$ cat config.mk
export PLATFORM = asap7
export DESIGN_NAME = uart_tx_arbiter
export DESIGN_NICKNAME = d
export VERILOG_FILES = /design/src/rtl/uart_tx_arbiter.sv
export SDC_FILE = /design/constraint.sdc
export NUM_CORES = 1
export LEC_CHECK = 0
export BUFFER_PORTS_ARGS = -buffer_cell BUFx4_ASAP7_75t_R
export CORE_UTILIZATION = 48
export CORNER = TC
export CTS_CLUSTER_SIZE = 14
export DETAILED_ROUTE_END_ITERATION = 6
export GPL_ROUTABILITY_DRIVEN = 0
export PLACE_DENSITY = 0.86
export SLEW_MARGIN = 10
export SYNTH_ARGS = -nofsm -noshare
export SYNTH_HDL_FRONTEND = slang
export SYNTH_SLANG_ARGS = --single-unit
$ cat constraint.sdc
# times in ps, capacitances in fF
create_clock -name clk -period 210 [get_ports clk]
set_input_delay 21 -clock clk [delete_from_list [all_inputs] [get_ports clk]]
set_output_delay 21 -clock clk [all_outputs]
set_load 2 [all_outputs]
$ cat src/rtl/uart_tx_arbiter.sv
// Shares one uart_tx between an RX echo path and an accelerator print stream.
// Echo bytes are held in a single-entry register. Ties are broken round-robin.
// An echoed CR can be followed by an LF, and no print byte is sent between them.
module uart_tx_arbiter #(
    parameter bit ECHO_CRLF   = 1'b1,
    parameter bit PRINT_FIRST = 1'b0
) (
    input  logic       clk,
    input  logic       rst,
    input  logic [7:0] echo_data,
    input  logic       echo_valid,
    input  logic [7:0] print_data,
    input  logic       print_valid,
    output logic       print_ready,
    output logic       tx_wr,
    output logic [7:0] tx_byte,
    input  logic       tx_active,
    input  logic       tx_done,
    output logic       busy,
    output logic       echo_overrun
);

    typedef enum logic [2:0] {
        StIdle,
        StIssue,
        StWait,
        StLfIssue,
        StLfWait
    } state_e;

    localparam logic [7:0] CharCr = 8'h0D;
    localparam logic [7:0] CharLf = 8'h0A;

    state_e     state_q, state_d;
    logic       echo_pend_q, echo_pend_d;
    logic [7:0] echo_buf_q, echo_buf_d;
    logic       echo_overrun_q, echo_overrun_d;
    // 1: print was granted last, 0: echo was granted last
    logic       last_grant_q, last_grant_d;
    logic [7:0] tx_byte_q, tx_byte_d;
    // The frame in flight is an echoed CR that still owes an LF
    logic       lf_due_q, lf_due_d;

    logic       grant_echo;
    logic       grant_print;

    // Arbitration: grant only from IDLE with the transmitter quiet
    always_comb begin
        grant_echo  = 1'b0;
        grant_print = 1'b0;
        if (state_q == StIdle && !tx_active && !rst) begin
            if (echo_pend_q && print_valid) begin
                // Round-robin: the side not served last wins the tie
                if (last_grant_q) begin
                    grant_echo = 1'b1;
                end else begin
                    grant_print = 1'b1;
                end
            end else if (echo_pend_q) begin
                grant_echo = 1'b1;
            end else if (print_valid) begin
                grant_print = 1'b1;
            end
        end
    end

    // Echo holding register; a strobe arriving while the slot is full is dropped
    always_comb begin
        echo_pend_d    = echo_pend_q;
        echo_buf_d     = echo_buf_q;
        echo_overrun_d = echo_overrun_q;
        if (echo_valid) begin
            // The slot frees up in the same cycle its byte is granted
            if (!echo_pend_q || grant_echo) begin
                echo_buf_d  = echo_data;
                echo_pend_d = 1'b1;
            end else begin
                echo_overrun_d = 1'b1;
            end
        end else if (grant_echo) begin
            echo_pend_d = 1'b0;
        end
    end

    // Frame sequencing FSM: next state, latched byte and round-robin bookkeeping
    always_comb begin
        state_d      = state_q;
        tx_byte_d    = tx_byte_q;
        last_grant_d = last_grant_q;
        lf_due_d     = lf_due_q;
        unique case (state_q)
            StIdle: begin
                if (grant_echo || grant_print) begin
                    state_d      = StIssue;
                    tx_byte_d    = grant_echo ? echo_buf_q : print_data;
                    last_grant_d = grant_print;
                    lf_due_d     = ECHO_CRLF && grant_echo && (echo_buf_q == CharCr);
                end
            end
            StIssue: begin
                state_d = StWait;
            end
            StWait: begin
                if (tx_done) begin
                    if (lf_due_q) begin
                        state_d   = StLfIssue;
                        tx_byte_d = CharLf;
                        lf_due_d  = 1'b0;
                    end else begin
                        state_d = StIdle;
                    end
                end
            end
            StLfIssue: begin
                state_d = StLfWait;
            end
            StLfWait: begin
                if (tx_done) begin
                    state_d = StIdle;
                end
            end
            default: begin
                state_d = StIdle;
            end
        endcase
    end

    // State registers with synchronous reset
    always_ff @(posedge clk) begin
        if (rst) begin
            state_q        <= StIdle;
            echo_pend_q    <= 1'b0;
            echo_buf_q     <= 8'h00;
            echo_overrun_q <= 1'b0;
            // Point "last" at the side that must lose the first tie
            last_grant_q   <= ~PRINT_FIRST;
            tx_byte_q      <= 8'h00;
            lf_due_q       <= 1'b0;
        end else begin
            state_q        <= state_d;
            echo_pend_q    <= echo_pend_d;
            echo_buf_q     <= echo_buf_d;
            echo_overrun_q <= echo_overrun_d;
            last_grant_q   <= last_grant_d;
            tx_byte_q      <= tx_byte_d;
            lf_due_q       <= lf_due_d;
        end
    end

    // Outputs; strobes are forced low while reset is asserted
    always_comb begin
        print_ready  = grant_print;
        tx_wr        = !rst && (state_q == StIssue || state_q == StLfIssue);
        tx_byte      = tx_byte_q;
        busy         = !rst && (state_q != StIdle || echo_pend_q || print_valid);
        echo_overrun = echo_overrun_q;
    end

endmodule

==> out/results.ini, run 1 <==
[status]
status = finished with violations
failed_checks = negative setup slack

[floorplanning]
fp.dieH_um = 8.04
core_area_um2 = 35.6
die_x_um = 8.04
die_area_um2 = 64.6
rows = 22
initial_core_util = 0.491
pin_count = 34

[global_routing]
grt_usage = 0.0763
first_global_vias = 1495
grt_overflow = 0
grt_pass1_wl_um = 653
grt_max_degree = 20

[timing]
max_freq_mhz = 3800
finalMaxSlewViolations = 0
rsz0062_at_grt = yes
worst_slack_ps = -53.2
slew_headroom = 0.806
clock_skew_ps = 4.22
min_period_over_period = 1.25
worstMarginPinSlew_ps = 62.0
setup_violations = 22
period_needed_ps = 263
finalHoldViolCount = 0

[critical_path]
crit_fanout = 3
cp.required_ps = 189
worstPathArrival_ps = 242
start_kind = flop
crit_type = flop to output pin
critPathCaptureType = output pin
r2r_end = echo_overrun
crit-reg2reg-launch = state_q[1]
critPathSlowestCell = DFFHQNx1
crit_top_cell = BUFx3
worstRegToRegCells = 7
path_cells = BUFx3, NAND3x2, BUFx3, OR3x1, AND2x2, BUFx6f
cpPeakStageDelay_ps = 70
ff2ff_setup_slack_ps = -28
path_delay_family = flip-flops
critPathBufInv = 3

[cts]
clockRootBuffer = BUFx2
insertion_delay_ps = 50
cts_sinks = 23
cts.clk_slew.worst_paths_ps = 41
cts_tree = done
numCtsBuffers = 3
clockBufferDepth = 2
htreeDepth = 1

[synth]
yosysWarnings = 1
yosysSeqAreaShare = 0.383
netlist_instances = 140
ys_types = 23
synth_fp_nets = 162
avgSynthCellArea_um2 = 0.125
synthesis.area_um2 = 17.5
ys_ff_latch = 23

[layout]
layout.cells.non_filler = 239
drive_above_1_share = 0.482
final_nets = 218
final_cell_area_um2 = 25.7
final_common_cell = BUFx4
final_cell_mix = BUFx4, INVx1, DFFHQNx1
antenna_cells = 0
area_delta_synth_final_pct = 47.0
nFillCells = 154

[worst_hold_path]
hp-class = primary input to flop
min_path_cells = 3
min_to = tx_byte[3]
worstHoldStart = print_data[3]

[route]
dr.pass1.iters = 2
ant_nets = 0
drc = 0
vias = 1557
viasPerCell = 6.51
wl_um = 417
wl_per_cell_um = 1.74
drtIter0Drc = 42

[place]
place_area_um2 = 22.4
port_buffers = 33
hpwlAfterDp_um = 278
place_ws_ps = -37.4
placed_cells = 222

[power]
leakagePower_nw = 25.0
vdd_drop_max_v = 0.00441
cellPowerDensity_nw_per_um2 = 11800

[job]
maxCapViolCount = 0

## how the worst max path moves through the flow
stage	from	cells past startpoint	end	slack [ps]
after floorplan	state_q[2]	6	echo_buf_q[0]	-21
after global placement	state_q[2]	4	echo_buf_q[5]	-33
after detailed placement	state_q[2]	4	echo_buf_q[6]	-37
after CTS	state_q[1]	6	busy	-51
after global routing	state_q[1]	6	busy	-61
final	state_q[1]	6	busy	-53
## power breakdown
part	switching, mW	leakage (nW)	internal [mW]
registers	0.00410	5.15	0.139
clock network	0.0407	0.512	0.0348
logic	0.0373	19.4	0.0463
total	0.0821	25.0	0.220
## worst register-to-register path, stage delays in order (launching register included)
cell and delay (ps):
DFFHQNx1 69, AND3x4 39, BUFx6f 19, BUFx6f 18, AO31x2 27, BUFx3 24
OA21x2 25, NOR2x1 10
## layer usage
| layer | vias to the layer above | GRT usage | routed length [um] |
|---|---|---|---|
| M7 | - | 0 | 0 |
| M6 | 0 | 0 | 0 |
| M5 | 0 | 0.0205 | 14 |
| M4 | 16 | 0.0239 | 35 |
| M3 | 95 | 0.163 | 220 |
| M2 | 828 | 0.162 | 148 |
| M1 | 618 | - | - |
## stage by stage
step                 util  TNS, ps  power [mW]  hold WS (ps)
CTS                 0.685     -237       0.296          1.45
floorplan               -     -237       0.195          33.5
detailed placement  0.629     -570       0.220          55.7
finish              0.722     -521       0.303          1.43
global route        0.722     -631       0.310        -0.112
global placement    0.629     -480       0.219          55.2
## logic make-up after synthesis
kind of cell	share of synthesized area
AOI/OAI and AO/OA	0.298
buffers and inverters	0.131
and+or+nand+nor	0.188
DFF	0.383
## final cells by class
type / instances / area (um2) / share of cell area
Clock buffer: 4 / 0.423 / 0.0164
Inverter: 27 / 1.20 / 0.0465
Multi-Input combinational cell: 82 / 10.0 / 0.391
Sequential cell: 23 / 6.71 / 0.261
Tap cell: 44 / 1.28 / 0.0499
Timing Repair Buffer: 59 / 6.07 / 0.236
## sequential cells by signal (all words and copies together), names as in the netlist
name	flops
echo_buf_q	8
tx_byte	8
state_q	3
echo_overrun	1
echo_pend_q	1
last_grant_q	1
lf_due_q	1
## synthesized netlist by cell type (all sizes together)
master	n	share of area
INV	27	0.068
DFFHQN	23	0.38
AO21	18	0.090
OA211	12	0.080
BUF	10	0.063
AND5	9	0.060
AO32	7	0.047
AND3	6	0.030
NOR2	5	0.025
AND2	3	0.015
AOI21	3	0.020
AND4	2	0.012
AOI221	2	0.023
NAND2	2	0.010
OA21	2	0.012
OAI21	2	0.013
OR3	2	0.010
OR4	2	0.012
AO31	1	0.013
NAND3	1	0.0092
OR2	1	0.0050
## repair_timing
item | CTS | global route
resized for setup | 12 | 18
setup buffers | 7 | 4
endpoints found under the hold margin | 2 | 0
hold buffers | 2 | 0
setup endpoints to repair | 23 | 21
cloned | 2 | 1
pin swaps | 7 | 11
(Power assumes the default switching activity.)
==> run 2, diff against run 1 <==
--- a/config.mk
+++ b/config.mk
@@ -6,12 +6,12 @@
 export NUM_CORES = 1
 export LEC_CHECK = 0
 export BUFFER_PORTS_ARGS = -buffer_cell BUFx4_ASAP7_75t_R
-export CORE_UTILIZATION = 48
+export CORE_UTILIZATION = 40
 export CORNER = TC
 export CTS_CLUSTER_SIZE = 14
 export DETAILED_ROUTE_END_ITERATION = 6
 export GPL_ROUTABILITY_DRIVEN = 0
-export PLACE_DENSITY = 0.86
+export PLACE_DENSITY = 0.75
 export SLEW_MARGIN = 10
 export SYNTH_ARGS = -nofsm -noshare
 export SYNTH_HDL_FRONTEND = slang
==> out/results.ini, run 2 (synthesis gave the netlist of run 1 again) <==
[status]
status = finished with violations
failed_checks = negative setup slack

[route]
vias = 1592  ; +2.2%
dr.pass1.iters = 2  ; unchanged
wl_per_cell_um = 1.87  ; +7.4%
ant_nets = 0  ; unchanged
drtIter0Drc = 22  ; -48%
wl_um = 461  ; +11%
viasPerCell = 6.47  ; -0.66%
drc = 0  ; unchanged

[worst_hold_path]
hp-class = primary input to flop

[cts]
clockRootBuffer = BUFx2
numCtsBuffers = 3  ; unchanged
cts_sinks = 23  ; unchanged
cts_tree = done
htreeDepth = 1  ; unchanged
cts.clk_slew.worst_paths_ps = 40  ; about the same
clockBufferDepth = 2  ; unchanged
insertion_delay_ps = 49  ; about the same

[floorplanning]
pin_count = 34  ; unchanged
core_area_um2 = 42.3  ; +19%
rows = 24  ; +9.1%
initial_core_util = 0.413  ; -0.0782
fp.dieH_um = 8.61  ; +7.2%
die_x_um = 8.61  ; +7.2%
die_area_um2 = 74.2  ; +15%

[timing]
period_needed_ps = 259  ; -4.08 ps
finalHoldViolCount = 0  ; unchanged
worst_slack_ps = -49.2  ; +4.08 ps
finalMaxSlewViolations = 0  ; unchanged
hold_ws_ps = 1.95  ; +0.519 ps
setup_violations = 25  ; +14%
slew_headroom = 0.804  ; -0.00232
clock_skew_ps = 4.60  ; +0.377 ps
rsz0062_at_grt = yes
worstMarginPinSlew_ps = 62.8  ; +0.743 ps
min_period_over_period = 1.23  ; -0.0194
max_freq_mhz = 3860  ; +1.6%

[critical_path]
crit_type = flop to output pin
crit_fanout = 3  ; unchanged
critPathCaptureType = output pin
worstPathArrival_ps = 238  ; -4 ps
cp.required_ps = 189  ; about the same
start_kind = flop

[place]
port_buffers = 33  ; unchanged
hpwlAfterDp_um = 295  ; +5.9%
place_ws_ps = -29.6  ; +7.84 ps
placed_cells = 225  ; +1.4%
place_area_um2 = 22.4  ; -0.13%

[power]
leakagePower_nw = 26.5  ; +6.0%
cellPowerDensity_nw_per_um2 = 11000  ; -6.5%
vdd_drop_max_v = 0.00312  ; -29%

[layout]
antenna_cells = 0  ; unchanged
nFillCells = 218  ; +42%
drive_above_1_share = 0.495  ; +0.0129
final_common_cell = BUFx4
area_delta_synth_final_pct = 51.0
register_area_um2 = 6.71  ; unchanged
multi_input_area_um2 = 10.1  ; +0.44%
final_nets = 221  ; +1.4%
final_cell_area_um2 = 26.4  ; +2.7%
final_core_utilization = 0.624  ; -0.0984
layout.cells.non_filler = 246  ; +2.9%
final_cell_mix = BUFx4, INVx1, DFFHQNx1

[global_routing]
grt_pass1_wl_um = 669  ; +2.5%
first_global_vias = 1496  ; +0.067%
grt_overflow = 0  ; unchanged
grt_max_degree = 20  ; unchanged
busiest_layer = M2
grtUsagem2 = 0.145  ; -0.0170
gr-usage-m4 = 0.0258  ; +0.00187
grt_usage = 0.0686  ; -0.00776
grt_use_m3 = 0.135  ; -0.0286

[job]
maxCapViolCount = 0  ; unchanged

run 2: changes by cell type in the layout (fill, tap and decap cells not counted):
cell,delta
BUFx12f,+2
INVx1,-1
NAND3x1,+1
BUFx3,+1
NAND3x2,-1
INVx3,+1
AND5x1,-1
BUFx10,-1
BUFx4,+1
AND5x2,+1
run 2: what timing repair did:
item | in CTS | in global routing
hold buffers | 1 | 0
setup buffers | 7 | 7
pin swaps | 9 | 12
endpoints found under the hold margin | 1 | 0
gates resized for setup | 14 | 21
endpoints found under the setup margin | 22 | 23
cloned | 2 | 1
run 2: cell type report:
cell class	count	area share
multi-input combinational	82	0.382
sequential	23	0.254
timing repair buffer	62	0.254
tap	48	0.0530
inverter	27	0.0464
clock buffer	4	0.0110
run 2: final timing paths:
check	cells after the start	start	to	slack, ps
setup / recovery	5	state_q[1]	print_ready	-49
setup reg to reg	7	state_q[1]	tx_byte[0]	-33
hold / removal	3	print_data[1]	tx_byte[1]	2
hold reg to reg	1	tx_byte[3]	tx_byte[3]	63
run 2: metrics by stage:
stage	setup TNS (ps)	total power, mW
6_report	-759	0.291
4_1_cts	-309	0.280
5_1_grt	-868	0.297
3_3_place_gp	-344	0.218
2_1_floorplan	-237	0.195
3_5_place_dp	-403	0.219
run 2: critical path, stage by stage (launching register included):
cell      delay (ps)
DFFHQNx1          64
BUFx3             24
AND3x4            25
AND2x4            20
OA211x2           36
BUFx6f            19
run 2: power by group:
part / total [mW] / switching, mW / internal (mW) / leakage (nW)
Combinational: 0.0883 / 0.0392 / 0.0491 / 21.1
Sequential: 0.143 / 0.00384 / 0.139 / 5.15
Clock: 0.0592 / 0.0397 / 0.0195 / 0.273
run 2: metal layers:
metal,wire [um],vias up
M7,0,-
M2,166,860
M6,0,0
M3,235,83
M4,40,24
M5,19,0
M1,-,625
==> run 3, diff against run 2 <==
--- a/config.mk
+++ b/config.mk
@@ -6,12 +6,15 @@
 export NUM_CORES = 1
 export LEC_CHECK = 0
 export BUFFER_PORTS_ARGS = -buffer_cell BUFx4_ASAP7_75t_R
+export CORE_MARGIN = 1
 export CORE_UTILIZATION = 40
 export CORNER = TC
 export CTS_CLUSTER_SIZE = 14
 export DETAILED_ROUTE_END_ITERATION = 6
 export GPL_ROUTABILITY_DRIVEN = 0
+export GPL_TIMING_DRIVEN = 0
 export PLACE_DENSITY = 0.75
+export RECOVER_POWER = 25
 export SLEW_MARGIN = 10
 export SYNTH_ARGS = -nofsm -noshare
 export SYNTH_HDL_FRONTEND = slang
==> out/results.ini, run 3 (synthesis gave the netlist of run 1 again) <==
[global_routing]
grt_usage = 0.0666  ; -0.00198
grt_max_degree = 13  ; -35%
first_global_vias = 1500  ; +0.27%
grt_pass1_wl_um = 648  ; -3.1%
grt_overflow = 0  ; unchanged

[timing]
setup_violations = 21  ; -16%
period_needed_ps = 240  ; -19.3 ps
worstMarginPinSlew_ps = 71.8  ; +9.09 ps
max_freq_mhz = 4170  ; +8.0%
worst_slack_ps = -29.9  ; +19.3 ps
rsz0062_at_grt = yes
finalMaxSlewViolations = 0  ; unchanged
min_period_over_period = 1.14  ; -0.0918
slew_headroom = 0.776  ; -0.0284
finalHoldViolCount = 0  ; unchanged
clock_skew_ps = 3.94  ; -0.665 ps

[place]
port_buffers = 31  ; -6.1%
placed_cells = 219  ; -2.7%
place_ws_ps = -30.7  ; -1.17 ps
hpwlAfterDp_um = 269  ; -8.8%
place_area_um2 = 22.1  ; -1.4%

[power]
swShare = 0.270  ; -0.0145
cellPowerDensity_nw_per_um2 = 11200  ; +1.3%
vdd_drop_max_v = 0.00252  ; -19%
power_uw = 282  ; -2.9%
clockPowerShare = 0.203  ; about the same
leakagePower_nw = 26.3  ; -0.89%
p_int_uw = 206  ; -0.89%
p_comb_frac = 0.289  ; -0.015
pwr-share-seq = 0.508  ; +0.015
p_sw_uw = 76.3  ; -7.8%

[critical_path]
critPathCaptureType = output pin
cp.required_ps = 189  ; about the same
crit_fanout = 3  ; unchanged
path_cells = AND3x2, AND2x4, OA211x2, BUFx6f
worstPathArrival_ps = 219  ; -19 ps
start_kind = flop
cpPeakStageDelay_ps = 66  ; +3 ps
crit_type = flop to output pin
critPathSlowestCell = DFFHQNx1

[floorplanning]
rows = 24  ; unchanged
initial_core_util = 0.413  ; unchanged
pin_count = 34  ; unchanged
die_area_um2 = 74.2  ; unchanged
fp.dieH_um = 8.61  ; unchanged
core_area_um2 = 42.3  ; unchanged
die_x_um = 8.61  ; unchanged

[route]
wl_um = 392  ; -15%
drc = 0  ; unchanged
drtIter0Drc = 50  ; +130%
ant_nets = 0  ; unchanged
vias = 1473  ; -7.5%
viasPerCell = 6.04  ; -6.7%
dr.pass1.iters = 2  ; unchanged
wl_per_cell_um = 1.61  ; -14%

[layout]
final_core_utilization = 0.598  ; -0.0258
area_delta_synth_final_pct = 44.8
nFillCells = 219  ; +0.46%
antenna_cells = 0  ; unchanged
final_cell_mix = BUFx4, INVx1, DFFHQNx1
final_nets = 219  ; -0.90%
layout.cells.non_filler = 244  ; -0.81%
final_common_cell = BUFx4
final_cell_area_um2 = 25.3  ; -4.1%
drive_above_1_share = 0.459  ; -0.0358

[cts]
clockBufferDepth = 2  ; unchanged
htreeDepth = 1  ; unchanged
insertion_delay_ps = 48  ; about the same
clockRootBuffer = BUFx2
cts_tree = done
cts_sinks = 23  ; unchanged
numCtsBuffers = 3  ; unchanged
cts.clk_slew.worst_paths_ps = 38  ; -3 ps

[status]
status = finished with violations
failed_checks = negative setup slack

[job]
maxCapViolCount = 0  ; unchanged

[worst_hold_path]
hp-class = primary input to flop

## run 3: cell types whose count changed in the layout (fill, tap and decap cells not counted), sizes merged
cell	before	now
BUF	66	65
AO31	2	1
## run 3: layout make-up
type / count / area [um2] / area share
plain buffers: 8 / 0.889 / 0.0351
inverters: 27 / 1.27 / 0.0501
well taps: 48 / 1.40 / 0.0553
multi-input cells: 81 / 8.88 / 0.351
clock buffers: 4 / 0.292 / 0.0115
repair buffers: 53 / 5.89 / 0.233
flip-flops and latches: 23 / 6.71 / 0.265
## run 3: worst max-delay path, delay by kind of cell, from the launching register on
kind                   cells  cell delay [ps]
AOI/OAI and AO/OA          1               28
and+or+nand+nor            2               58
DFF                        1               66
buffers and inverters      1               17
## run 3: layer usage
metal | track usage | routed length (um) | up-vias
M1 | - | - | 617
M2 | 0.128 | 144 | 761
M3 | 0.143 | 196 | 76
M4 | 0.0302 | 35 | 19
M5 | 0.0207 | 15 | 0
M6 | 0 | 0 | 0
M7 | 0 | 0 | -
## run 3: worst paths after layout
| path | from | end | slack [ps] | cells after the start |
|---|---|---|---|---|
| worst max register to register | state_q[1] | echo_buf_q[5] | -25 | 6 |
| worst max-delay path | state_q[1] | print_ready | -30 | 4 |
| worst min-delay path | print_data[1] | tx_byte[1] | 2 | 3 |
| worst min register to register | tx_byte[3] | tx_byte[3] | 61 | 1 |
## run 3: stage by stage
| stage | hold WS (ps) | setup TNS, ps |
|---|---|---|
| after global placement | 36.6 | -396 |
| after detailed placement | 36.8 | -419 |
| after CTS | 1.54 | -861 |
| after floorplan | 33.5 | -237 |
| final | 1.67 | -431 |
| after global routing | 0.696 | -599 |
## run 3: what timing repair did
action,CTS,global route
gates resized for setup,25,9
endpoints found under the hold margin,6,1
hold buffers,1,1
setup buffers,15,5
gates cloned,2,0
pin swaps,16,7
setup endpoints to repair,22,26
## run 3: power groups by stage
stage	Sequential (mW)	Combinational [mW]	Clock [mW]
after global routing	0.144	0.0853	0.0616
after detailed placement	0.150	0.0681	0
after floorplan	0.149	0.0460	0
after global placement	0.149	0.0674	0
after CTS	0.143	0.0811	0.0579
final	0.143	0.0817	0.0573
